**src/rtl/card_dealer_pkg.sv**
```systemverilog
// Shared constants, state encoding and LFSR step function for the card dealer.
package card_dealer_pkg;

  localparam int unsigned DECK_SIZE = 52;
  localparam int unsigned RANK_W    = 4;
  localparam int unsigned SUIT_W    = 2;
  localparam int unsigned CARD_W    = RANK_W + SUIT_W;

  // Galois feedback mask for x^16 + x^14 + x^13 + x^11 + 1 (right-shifting form)
  localparam logic [15:0] LFSR_TAPS = 16'hB400;

  typedef enum logic [1:0] {
    StFill = 2'd0,
    StShuf = 2'd1,
    StDeal = 2'd2
  } state_e;

  // One Galois step: shift right, fold the dropped bit back through the taps
  function automatic logic [15:0] lfsr_next(input logic [15:0] cur);
    logic [15:0] nxt;
    nxt = {1'b0, cur[15:1]};
    if (cur[0]) begin
      nxt = nxt ^ LFSR_TAPS;
    end
    return nxt;
  endfunction

endpackage

```
**src/rtl/card_lfsr.sv**
```systemverilog
// Free-running 16-bit Galois LFSR; an all-zero seed would lock up, so it becomes 1.
module card_lfsr
  import card_dealer_pkg::*;
(
  input  logic        clk,
  input  logic        rst_n,
  input  logic [15:0] seed,
  output logic [15:0] q
);

  logic [15:0] seed_nz;

  assign seed_nz = (seed == 16'h0000) ? 16'h0001 : seed;

  // Advance every cycle regardless of dealer state
  always_ff @(posedge clk or negedge rst_n) begin
    if (!rst_n) begin
      q <= seed_nz;
    end else begin
      q <= lfsr_next(q);
    end
  end

endmodule

```
**src/rtl/card_dealer.sv**
```systemverilog
// Card dealer: fills a 52-card deck, optionally Fisher-Yates shuffles it, then
// deals one card per pip request.
module card_dealer
  import card_dealer_pkg::*;
#(
  parameter logic [15:0] SEED       = 16'hACE1,
  parameter int unsigned SHUFFLE_EN = 1
) (
  input  logic              clk,
  input  logic              rst_n,
  input  logic              pip,
  input  logic              shuffle,
  output logic [RANK_W-1:0] number,
  output logic [SUIT_W-1:0] suits,
  output logic              empty,
  output logic              busy,
  output logic [5:0]        dealt
);

  localparam logic [5:0] LastIdx  = 6'(DECK_SIZE - 1);
  localparam logic [5:0] DeckFull = 6'(DECK_SIZE);

  state_e             state_q;
  logic [5:0]         fill_idx_q;
  logic [5:0]         shuf_idx_q;
  logic [5:0]         dealt_q;
  logic               empty_q;
  logic [RANK_W-1:0]  number_q;
  logic [SUIT_W-1:0]  suits_q;
  logic [CARD_W-1:0]  deck_q [DECK_SIZE];
  logic [15:0]        lfsr_q;
  logic [5:0]         rand_j;
  logic               swap_en;
  logic               deal_en;

  card_lfsr u_lfsr (
    .clk   (clk),
    .rst_n (rst_n),
    .seed  (SEED),
    .q     (lfsr_q)
  );

  assign rand_j  = lfsr_q[5:0];
  // Out-of-range draws (j > i) simply retry on the next LFSR value
  assign swap_en = (state_q == StShuf) && (rand_j <= shuf_idx_q);
  assign deal_en = (state_q == StDeal) && pip && !empty_q && (dealt_q < DeckFull);

  // Deck storage: sequential fill, then in-place swaps; no reset needed
  always_ff @(posedge clk) begin
    if (state_q == StFill) begin
      deck_q[fill_idx_q] <= {fill_idx_q[5:2] + 4'd1, fill_idx_q[1:0]};
    end else if (swap_en) begin
      deck_q[shuf_idx_q] <= deck_q[rand_j];
      deck_q[rand_j]     <= deck_q[shuf_idx_q];
    end
  end

  // Control FSM with registered deal outputs; shuffle request overrides everything
  always_ff @(posedge clk or negedge rst_n) begin
    if (!rst_n) begin
      state_q    <= StFill;
      fill_idx_q <= '0;
      shuf_idx_q <= LastIdx;
      dealt_q    <= '0;
      empty_q    <= 1'b0;
      number_q   <= '0;
      suits_q    <= '0;
    end else if (shuffle) begin
      state_q    <= StFill;
      fill_idx_q <= '0;
      dealt_q    <= '0;
      empty_q    <= 1'b0;
    end else begin
      unique case (state_q)
        StFill: begin
          fill_idx_q <= fill_idx_q + 6'd1;
          if (fill_idx_q == LastIdx) begin
            shuf_idx_q <= LastIdx;
            state_q    <= (SHUFFLE_EN != 0) ? StShuf : StDeal;
          end
        end
        StShuf: begin
          if (swap_en) begin
            shuf_idx_q <= shuf_idx_q - 6'd1;
            if (shuf_idx_q == 6'd1) begin
              state_q <= StDeal;
            end
          end
        end
        StDeal: begin
          if (deal_en) begin
            number_q <= deck_q[dealt_q][5:2];
            suits_q  <= deck_q[dealt_q][1:0];
            dealt_q  <= dealt_q + 6'd1;
            if (dealt_q == LastIdx) begin
              empty_q <= 1'b1;
            end
          end
        end
        default: state_q <= StFill;
      endcase
    end
  end

  assign number = number_q;
  assign suits  = suits_q;
  assign empty  = empty_q;
  assign dealt  = dealt_q;
  assign busy   = (state_q != StDeal);

endmodule

```
**config.mk**
```make
export PLATFORM = ihp-sg13g2
export DESIGN_NAME = card_dealer
export DESIGN_NICKNAME = d
export VERILOG_FILES = /design/src/rtl/card_dealer_pkg.sv /design/src/rtl/card_lfsr.sv /design/src/rtl/card_dealer.sv
export SDC_FILE = /design/constraint.sdc
export NUM_CORES = 1
export LEC_CHECK = 0
export ABC_AREA = 1
export BUFFER_PORTS_ARGS = -buffer_cell sg13g2_buf_2
export CORE_ASPECT_RATIO = 0.8
export CORE_MARGIN = 22
export CORE_UTILIZATION = 50
export CTS_BUF_LIST = sg13g2_buf_2
export DETAILED_ROUTE_END_ITERATION = 8
export PLACE_DENSITY = 0.66
export RECOVER_POWER = 25
export SLEW_MARGIN = 5
export SYNTH_ARGS = -nofsm -noshare
export SYNTH_HDL_FRONTEND = slang
export SYNTH_SLANG_ARGS = --single-unit
```
**constraint.sdc**
```tcl
create_clock -name clk -period 2.4 [get_ports clk]
set_input_delay 0.36 -clock clk [delete_from_list [all_inputs] [get_ports clk]]
set_output_delay 0.36 -clock clk [all_outputs]
set_load 0.05 [all_outputs]
```
Yosys cells after proc, flatten, opt, wreduce, memory -nomap -nowiden
Memory sizes are Yosys's and may differ from the RTL's. A register that Yosys moved wholly into a read port is not among the register bits.
Index checks and enable logic that the tools add are counted.
- $add $sub $neg: 4
- magnitude comparators: 2
- equal/unequal tests: 12
- muxes and demuxes: 26
- bitwise gates (word level): 2
- reduce and logical (&&, ||, !) cells: 18
- operator list (operator ; number):
    2-to-1 mux 6 bit ; 9
    2-to-1 mux 16 bit ; 1
    adder 6 x 1 -> 6 bit (second input constant) ; 2
    equality test 6 bit (second input constant) ; 2
    case mux 6 bit (2 select lines) ; 1
    2-to-1 mux 1 bit ; 10
    nonzero test 2 bit ; 5
    2-to-1 mux 2 bit ; 4
    AND reduction 4 bit ; 2
    equality test 6 x 1 -> 1 bit (second input constant) ; 1
    <= comparator 6 bit ; 1
    < comparator 6 bit (second input constant) ; 1
    inequality test 2 bit (second input constant) ; 3
    inequality test 3 x 2 -> 1 bit (second input constant) ; 2
    case mux 2 bit (3 select lines) ; 1
    AND reduction 3 bit ; 2
    OR reduction 6 bit ; 1
    subtractor 6 x 1 -> 6 bit (second input constant) ; 1
    adder 4 x 1 -> 4 bit (second input constant) ; 1
    logical AND 1 bit ; 4
    NOT 3 -> 4 bit ; 1
    inequality test 3 bit (second input constant) ; 1
    equality test 2 x 1 -> 1 bit (second input constant) ; 1
    equality test 2 bit (second input constant) ; 1
    other kinds (5) ; 6
- register bits after elaboration: 37
- bits in writable memories: 312
- input bits: 4
- output and inout port bits: 14
- logic and storage cells: 71
- memories kept: 1
- memories (name ; depth ; width ; rd ports ; clocked after Yosys merged registers in ; write ports ; line ; text):
    deck_q ; 52 ; 6 ; 3 ; 1 ; 2 ; card_dealer.sv:30 ; logic [CARD_W-1:0] deck_q [DECK_SIZE];

Depth between registers and ports, before layout
Gate-level depths: netlist (run 1).
- depth in word-level cells: 7
- depth in mapped cells: 24
- depth with buffers taken out: 18

Worst setup path after synthesis (run 1)
No wires, ideal clock.
- path kind: register to register
- from: register shuf_idx_q[2]
- to: memory deck_q[46][2] in the netlist's numbering
- library setup time: 0.118 ns
- arrival time: 1.623 ns
- slack: 0.659 ns
- cell stages (with the launch flop): 23
- buffers on the path: 6
- period minus slack after synthesis: 1.741 ns
- cell sequence: dfrbpq_1 > buf_16 > inv_8 > nor2_2 > nor2_2 > nand2_2 > nand2_2 > nand2_2 > nand2_2 > nand2_2 > buf_8 > nand3_1 > buf_8 > nand2_2 > buf_4 > nand3_1 > buf_4 > nor2_2 > nand2_2 > buf_8 > nand2_2 > nand2_2 > nand2_2
- RTL lines (element ; line ; text):
    from (decl) ; card_dealer.sv:25 ; logic [5:0] shuf_idx_q;
    from (signal assigned) ; card_dealer.sv:63 ; shuf_idx_q <= LastIdx;
    from (signal assigned) ; card_dealer.sv:78 ; shuf_idx_q <= LastIdx;
    from (signal assigned) ; card_dealer.sv:84 ; shuf_idx_q <= shuf_idx_q - 6'd1;
    to (decl) ; card_dealer.sv:30 ;

==> impl_metrics.toml, run 1 <==
[yosys]
ys_dominant_reg_cell = "dfrbpq_1"
syn-mean-instance-area_um2 = 11.8
most_frequent_cell_after_synthesis = "nand2_1"
synthTopCellsByCount = "nand2_1, nand3_1, dfrbpq_1"
yosys_register_bits = 355
synth_top_area_cell = "dfrbpq_1"
synth.yosys.warnings = 1
synth_largest_type_area_fraction = 0.320
synth_area_um2 = 54300
main_area_contributors_after_synthesis = "dfrbpq_1, nand2_1, nand3_1"
seq_area_frac_synth = 0.320
syn-instance-count = 4600
synth_cell_type_count = 35

[global_route]
initial_antenna_violation_count = 0
globalRoute.totalOverflow = 0
grt_start_max_net_pins = 17
track_usage = 0.153
grt_pass1_wl_um = 242000
grt_pass1_vias = 31400

[power_and_ir_drop]
intPower_uw = 14900
overall_power_uw = 24500
p_seq_frac = 0.486
power.share.clock = 0.109
max-vdd-ir-drop_v = 0.0220
leakage_uw = 3.23
p_per_area_nw_per_um2 = 420
sw_frac = 0.393
p_switching_uw = 9640
combPwrFrac = 0.405

[route]
detail_route.iter0.violations = 3038
route.detailed.wl_per_inst_um = 32.3
postRouteAntennaNets = 0
wire_length_reported_by_the_detailed_router_um = 169000
route.metal4.wl_um = 17400
dr_total_vias = 33500
route.metal3.wl_um = 81800
detail_route.wirelength.metal2_um = 66400
vias_per_cell = 6.39
drcViolationCount = 0
detailedRoute.firstPassIterationCount = 5

[worst_setup_path]
start_kind = "flip-flop"
max_stage_delay_ns = 0.25
rr_worst_depth = 19
critical_path_buf_inv_count = 4
criticalPathCategory = "reg2reg"
crit_path_frequent_cell = "nand2_2"
cp.required_ns = 2.94
timing.rr.end = "deck_q[4][3]$_DFFE_PP_"
crit_path_cells = "buf_2, nand2_1, nand2_2, nand2_2, nand2_2, nand2_2, nand2_2, nand2_2, nand3_1, buf_2, nand2_1, nand3_1, buf_1, nor2_2, buf_1, nand2_2, nand2_2, nand2_2, nand2_1"
slowest_stage = "dfrbpq_2"
worst_path_dominant_cell_family = "simple AND/OR/NAND/NOR gates"
worst_r2r_startpoint = "u_lfsr.q[1]$_DFF_PN0_"
worstPathMaxFanout = 8
cp.arrival_ns = 2.91
cp-end-kind = "flip-flop"
setup.reg_to_reg.worst_slack_ns = 0.04

[floorplan]
chipWidth_um = 413
die-area_um2 = 140000
core.rowCount = 77
floorplan.core_area_um2 = 107000
io_pins = 18
start_util = 0.507
floorplan.die.height_um = 339
taps = 0

[status]
outcome = "finished, violations left"
violations = "fanout limit"

[worst_hold_path]
min_to = "dealt[4]$_DFFE_PN0P_"
hold_path_class = "in2reg"
worstHoldStart = "pip"
hold_depth = 6

[clock_tree]
clock-sinks = 355
tritoncts = "done"
worst_case_clock_buffer_depth = 3
clock_tree.htree_level_count = 4
clk_pin_slew_worst_paths_ns = 0.06
cts-buffers-inserted = 105
worstSkewPairLatency_ns = 0.71
ctsRootBufferMaster = "buf_2"

[timing]
setup_viol = 0
tightestPinTransition_ns = 0.550
finalClockSkew_ns = 0.0681
timing_max_transition_violations_final = 0
finalCritPeriodShare = 0.985
period_minus_slack_ns = 2.36
hold_viol_final = 0
timing.slew.headroom = 0.781
drv_fanout = 1
maximum_frequency_from_static_timing_analysis_mhz = 423

[job]
drv_cap = 0

[place]
portbufs = 17
routabilityCongestion = 0.629
dpl.hpwl_um = 134000
detailed_place.area_um2 = 56800

[finish]
insertedDiodeCount = 0
area_growth_pct = 7.44
final_layout_size_suffix_gt1_frac = 0.123
final_util = 0.545
finalNetCount = 5196
design_area_um2 = 58400
through the flow:
stage | hold slack, ns | cells | TNS [ns] | worst slack [ns]
2_1_floorplan | 0.184 | 4911 | 0 | 0.659
3_3_place_gp | 0.190 | 5071 | -0.0564 | -0.0152
3_5_place_dp | 0.187 | 5071 | -0.488 | -0.0388
4_1_cts | 0.0716 | 5236 | 0 | 0.0205
5_1_grt | 0.00599 | 5247 | -0.0679 | -0.0131
6_report | 0.135 | 5247 | 0 | 0.0352
power groups by stage:
stage | registers [uW] | clock network [uW] | logic, uW
floorplan | 11200 | 0 | 5940
finish | 11900 | 2670 | 9930
detailed placement | 12000 | 0 | 9540
global route | 12000 | 2940 | 10600
CTS | 11900 | 2640 | 9590
global placement | 12000 | 0 | 9530
area by class of cell:
type	instances	area (um2)
timing repair buffer	604	6060
multi-input combinational	3534	29700
sequential	355	17400
tie	312	2260
clock buffer	113	1030
clock inverter	49	308
fill	6588	48800
inverter	280	1660
worst reg2reg max path, delay by kind of cell (launching register included):
| family | cells | stage delay [ns] |
|---|---|---|
| simple gates | 15 | 1.34 |
| buf+inv | 4 | 0.63 |
| flops | 1 | 0.25 |
metal layers:
metal / vias up / GRT usage / share of wire
Metal5: - / 0.00768 / 0.022
Metal3: 2148 / 0.274 / 0.48
Metal2: 15100 / 0.320 / 0.39
Metal1: 16000 / - / -
Metal4: 250 / 0.0147 / 0.10
logic make-up (layout without fill, tap and decap cells):
| family | after synthesis | after routing | synth area share |
|---|---|---|---|
| xor gates and xnor gates | 5 | 5 | 0.00134 |
| other | 1 | 312 | 0.000134 |
| and+or+nand+nor | 2758 | 2758 | 0.408 |
| AOI/OAI and AO/OA | 769 | 769 | 0.135 |
| muxes | 2 | 2 | 0.000668 |
| DFF | 355 | 355 | 0.320 |
| buffers and inverters | 710 | 1046 | 0.135 |
layout by cell type, fill, tap and decap left out, drive strengths merged:
master and count:
a21oi 300, inv 329, and2 5, and3 2, nand3 568, nor2b 8, nand2b 38, dlygate4sd3 3
a21o 20, buf 714, nor3 21, xnor2 3, a22oi 108, nand2 1823, or2 1, tiehi 312
nor2 272, dfrbpq 355, xor2 2, o21ai 325, a221oi 16, nand4 17, mux2 2, nand3b 3
timing repair:
item	in CTS	in global routing
pin swaps	0	4
hold buffers	3	0
setup buffers	0	11
setup endpoints to repair	99	284
gates resized for setup	4	32
cloned	0	0
endpoints found under the hold margin	10	0
worst max-delay path by stage:
stage / start / end / slack [ns] / depth (start not counted)
6_report: u_lfsr.q[1]$_DFF_PN0_ / deck_q[4][3]$_DFFE_PP_ / 0.04 / 19
5_1_grt: u_lfsr.q[1]$_DFF_PN0_ / deck_q[38][0]$_DFFE_PP_ / -0.01 / 20
4_1_cts: u_lfsr.q[1]$_DFF_PN0_ / deck_q[22][4]$_DFFE_PP_ / 0.02 / 20
3_5_place_dp: u_lfsr.q[0]$_DFF_PN1_ / deck_q[29][0]$_DFFE_PP_ / -0.04 / 19
3_3_place_gp: u_lfsr.q[0]$_DFF_PN1_ / deck_q[5][0]$_DFFE_PP_ / -0.02 / 19
2_1_floorplan: shuf_idx_q[2]$_DFFE_PN0P_ / deck_q[46][2]$_DFFE_PP_ / 0.66 / 22
flip-flops by register name, summed over array words and instances, names as in the netlist:
name,cells
empty,1
suits,2
number,4
u_lfsr.q,16
deck_q,312
shuf_idx_q,6
fill_idx_q,6
state_q,2
dealt,6
(Power assumes the default switching activity.)
==> inputs of run 2 (changes only) <==
Clock period 2.4 ns to 2.45 ns, I/O delays scaled along.
==> run 2 against run 1 <==
Effect of this change: sequential share of layout area up 0.20 points; largest cell class unchanged; sequential power about the same; the flow still finishes with violations (fanout limit); clock skew shrank 0.014 ns.
==> impl_metrics.toml, run 2 (synthesis results as in run 1) <==
[worst_setup_path]
worstPathMaxFanout = 8
setup.reg_to_reg.worst_slack_ns = 0.03
cp-startpoint = "shuf_idx_q[2]$_DFFE_PN0P_"
cp.arrival_ns = 2.97
cp.required_ns = 3.00
criticalPathCategory = "reg2reg"
worst_r2r_startpoint = "shuf_idx_q[2]$_DFFE_PN0P_"
start_kind = "flip-flop"
cp-end-kind = "flip-flop"

[clock_tree]
clock-sinks = 355
worstSkewPairLatency_ns = 0.69
worst_case_clock_buffer_depth = 3
clock_tree.htree_level_count = 4
tritoncts = "done"
cts-buffers-inserted = 103
clk_pin_slew_worst_paths_ns = 0.06
ctsRootBufferMaster = "buf_2"

[finish]
finalNetCount = 5185
most_frequent_cells_in_the_layout = "nand2_1, nand3_1, buf_1"
largest_registers = "deck_q x312, u_lfsr.q x16"
layout.cells.most_common = "nand2_1"
final_util = 0.541
insertedDiodeCount = 0
fill_cells = 6662
max_flop_register = "deck_q"
largest_register_ffs = 312
layout.cells.non_filler = 5244
final_layout_size_suffix_gt1_frac = 0.124
area_growth_pct = 6.67

[floorplan]
floorplan.die.height_um = 339
die-area_um2 = 140000
floorplan.core_area_um2 = 107000
start_util = 0.507
chipWidth_um = 413
io_pins = 18
core.rowCount = 77
taps = 0

[route]
detail_route.iter0.violations = 3146
detailedRoute.firstPassIterationCount = 5
postRouteAntennaNets = 0
vias_per_cell = 6.39
dr_total_vias = 33500
wire_length_reported_by_the_detailed_router_um = 169000
drcViolationCount = 0
route.detailed.wl_per_inst_um = 32.3

[place]
worst_setup_slack_after_placement_ns = -0.142
dpl.hpwl_um = 134000
routabilityCongestion = 0.624
placed_cells = 5053
portbufs = 17

[power_and_ir_drop]
max-vdd-ir-drop_v = 0.0219
leakage_uw = 3.23
p_per_area_nw_per_um2 = 410
overall_power_uw = 23800

[global_route]
groute.layer.metal4.usage = 0.0155
track_usage = 0.153
globalRoute.totalOverflow = 0
grt_busiest_layer = "Metal2"
grt_start_max_net_pins = 17
metal2_usage = 0.316
grt_pass1_wl_um = 241000
grtUsagemetal3 = 0.278
grt_pass1_vias = 31400
initial_antenna_violation_count = 1

[timing]
timing.slew.headroom = 0.728
final_critical_path_setup_slack_ns = 0.0280
finalCritPeriodShare = 0.989
finalClockSkew_ns = 0.0540
timing_max_transition_violations_final = 0
setup_tns_ns = 0
drv_fanout = 1
setup_viol = 0
hold_viol_final = 0
tightestPinTransition_ns = 0.681
maximum_frequency_from_static_timing_analysis_mhz = 413
period_minus_slack_ns = 2.42

[worst_hold_path]
hold_path_class = "reg2reg"
worstHoldStart = "u_lfsr.q[9]$_DFF_PN0_"

[status]
violations = "fanout limit"
outcome = "finished, violations left"

[job]
drv_cap = 0
[run 2: layout make-up]
cell class / instances / area, um2 / share of cell area
clock inverter: 55 / 327 / 0.00563
tie: 312 / 2260 / 0.0391
inverter: 280 / 1660 / 0.0287
clock buffer: 113 / 1030 / 0.0177
timing repair buffer: 595 / 5630 / 0.0971
multi-input combinational: 3534 / 29700 / 0.512
sequential: 355 / 17400 / 0.300
[run 2: report_power, final]
group	switching [uW]	internal [uW]
Sequential	1530	10100
Clock	1670	979
Combinational	6280	3180
Total	9480	14300
[run 2: per-stage QoR]
stage / hold slack (ns) / instance area [um2]
3_3_place_gp: 0.186 / 56200
4_1_cts: 0.200 / 57600
6_report: 0.200 / 58000
5_1_grt: 0.106 / 58000
3_5_place_dp: 0.184 / 56200
2_1_floorplan: 0.184 / 56600
[run 2: repair_timing]
| action | 4_1_cts | 5_1_grt |
|---|---|---|
| setup endpoints to repair | 212 | 297 |
| pin swaps | 0 | 5 |
| hold buffers | 3 | 0 |
| resized for setup | 3 | 46 |
| hold endpoints to repair | 11 | 0 |
| setup buffers | 0 | 20 |
[run 2: worst max-delay path, stage by stage (launching register included)]
cell      delay [ns]
dfrbpq_1        0.32
inv_8           0.08
nor2_1          0.53
buf_8           0.23
a22oi_1         0.14
nand2_1         0.11
nand2_1         0.08
nand3_1         0.13
buf_1           0.19
buf_1           0.22
nand2_1         0.09
nand2_1         0.07
nand2_2         0.06
nand2_2         0.03
[run 2: metal layers]
layer   wire length [um]  up-vias
Metal5              2830        -
Metal4             18000      209
Metal3             83500     2157
Metal2             65100    15100
Metal1                 -    16000
[run 2: path summary, 6_finish.rpt]
| kind | to | depth (start not counted) |
|---|---|---|
| min in group asynchronous | fill_idx_q[1]$_DFFE_PN0P_ | 2 |
| worst max register to register | deck_q[6][2]$_DFFE_PP_ | 13 |
| max in group asynchronous | suits[1]$_DFFE_PN0P_ | 4 |
| worst min-delay path | u_lfsr.q[8]$_DFF_PN0_ | 0 |
| worst min register to register | u_lfsr.q[8]$_DFF_PN0_ | 0 |
| worst max-delay path | deck_q[6][2]$_DFFE_PP_ | 13 |
==> inputs of run 3 (changes only) <==
Settings changed: CORE_ASPECT_RATIO 0.8 to default, CORE_MARGIN 22 to default, CORE_UTILIZATION 50 to default, GPL_TIMING_DRIVEN from default to 0, PLACE_DENSITY 0.66 to default, SYNTH_HIERARCHICAL from default to 1.
==> run 3 against run 2 <==
Effect of this change: the run now fails in 1_2_yosys.
==> impl_metrics.toml, run 3 <==
[status]
outcome = "stopped before the end"
last_stage_reached = "1_2_yosys"
stop_error = "ERROR: Found 16 problems in 'check -assert'."

[yosys]
synth_top_area_cell = "dfrbpq_1"
main_area_contributors_after_synthesis = "dfrbpq_1, nand2_1, nand3_1"
yosys.stat.chipArea_um2 = 56600
synthTopCellsByCount = "nand2_1, nand3_1, nand2_2"
yosys_register_bits = 339
synth_cell_type_count = 36
synth-cells-yosys = 4787
synth_largest_type_area_fraction = 0.294
seq_area_frac_synth = 0.294
ys_dominant_reg_cell = "dfrbpq_1"
most_frequent_cell_after_synthesis = "nand2_1"
synth.yosys.warnings = 0
run 3: cell count changes after synthesis, sizes merged, moves of 4 or more:
cell    delta
a22oi     -42
nor2      -47
nand4     -11
dfrbpq    -16
nor3      +26
and2       -4
nor2b     +20
nand2    +246
buf       +26
o21ai    -170
nand3    +241
inv       -82
nand2b   +111
a21oi    -109
run 3: cell families after synthesis:
group	synth area share
flip-flops	0.294
multiplexers	0.000321
buffers and inverters	0.135
XOR/XNOR	0.00103
AO/OA/AOI/OAI	0.0772
other	0.000257
AND/OR/NAND/NOR	0.492
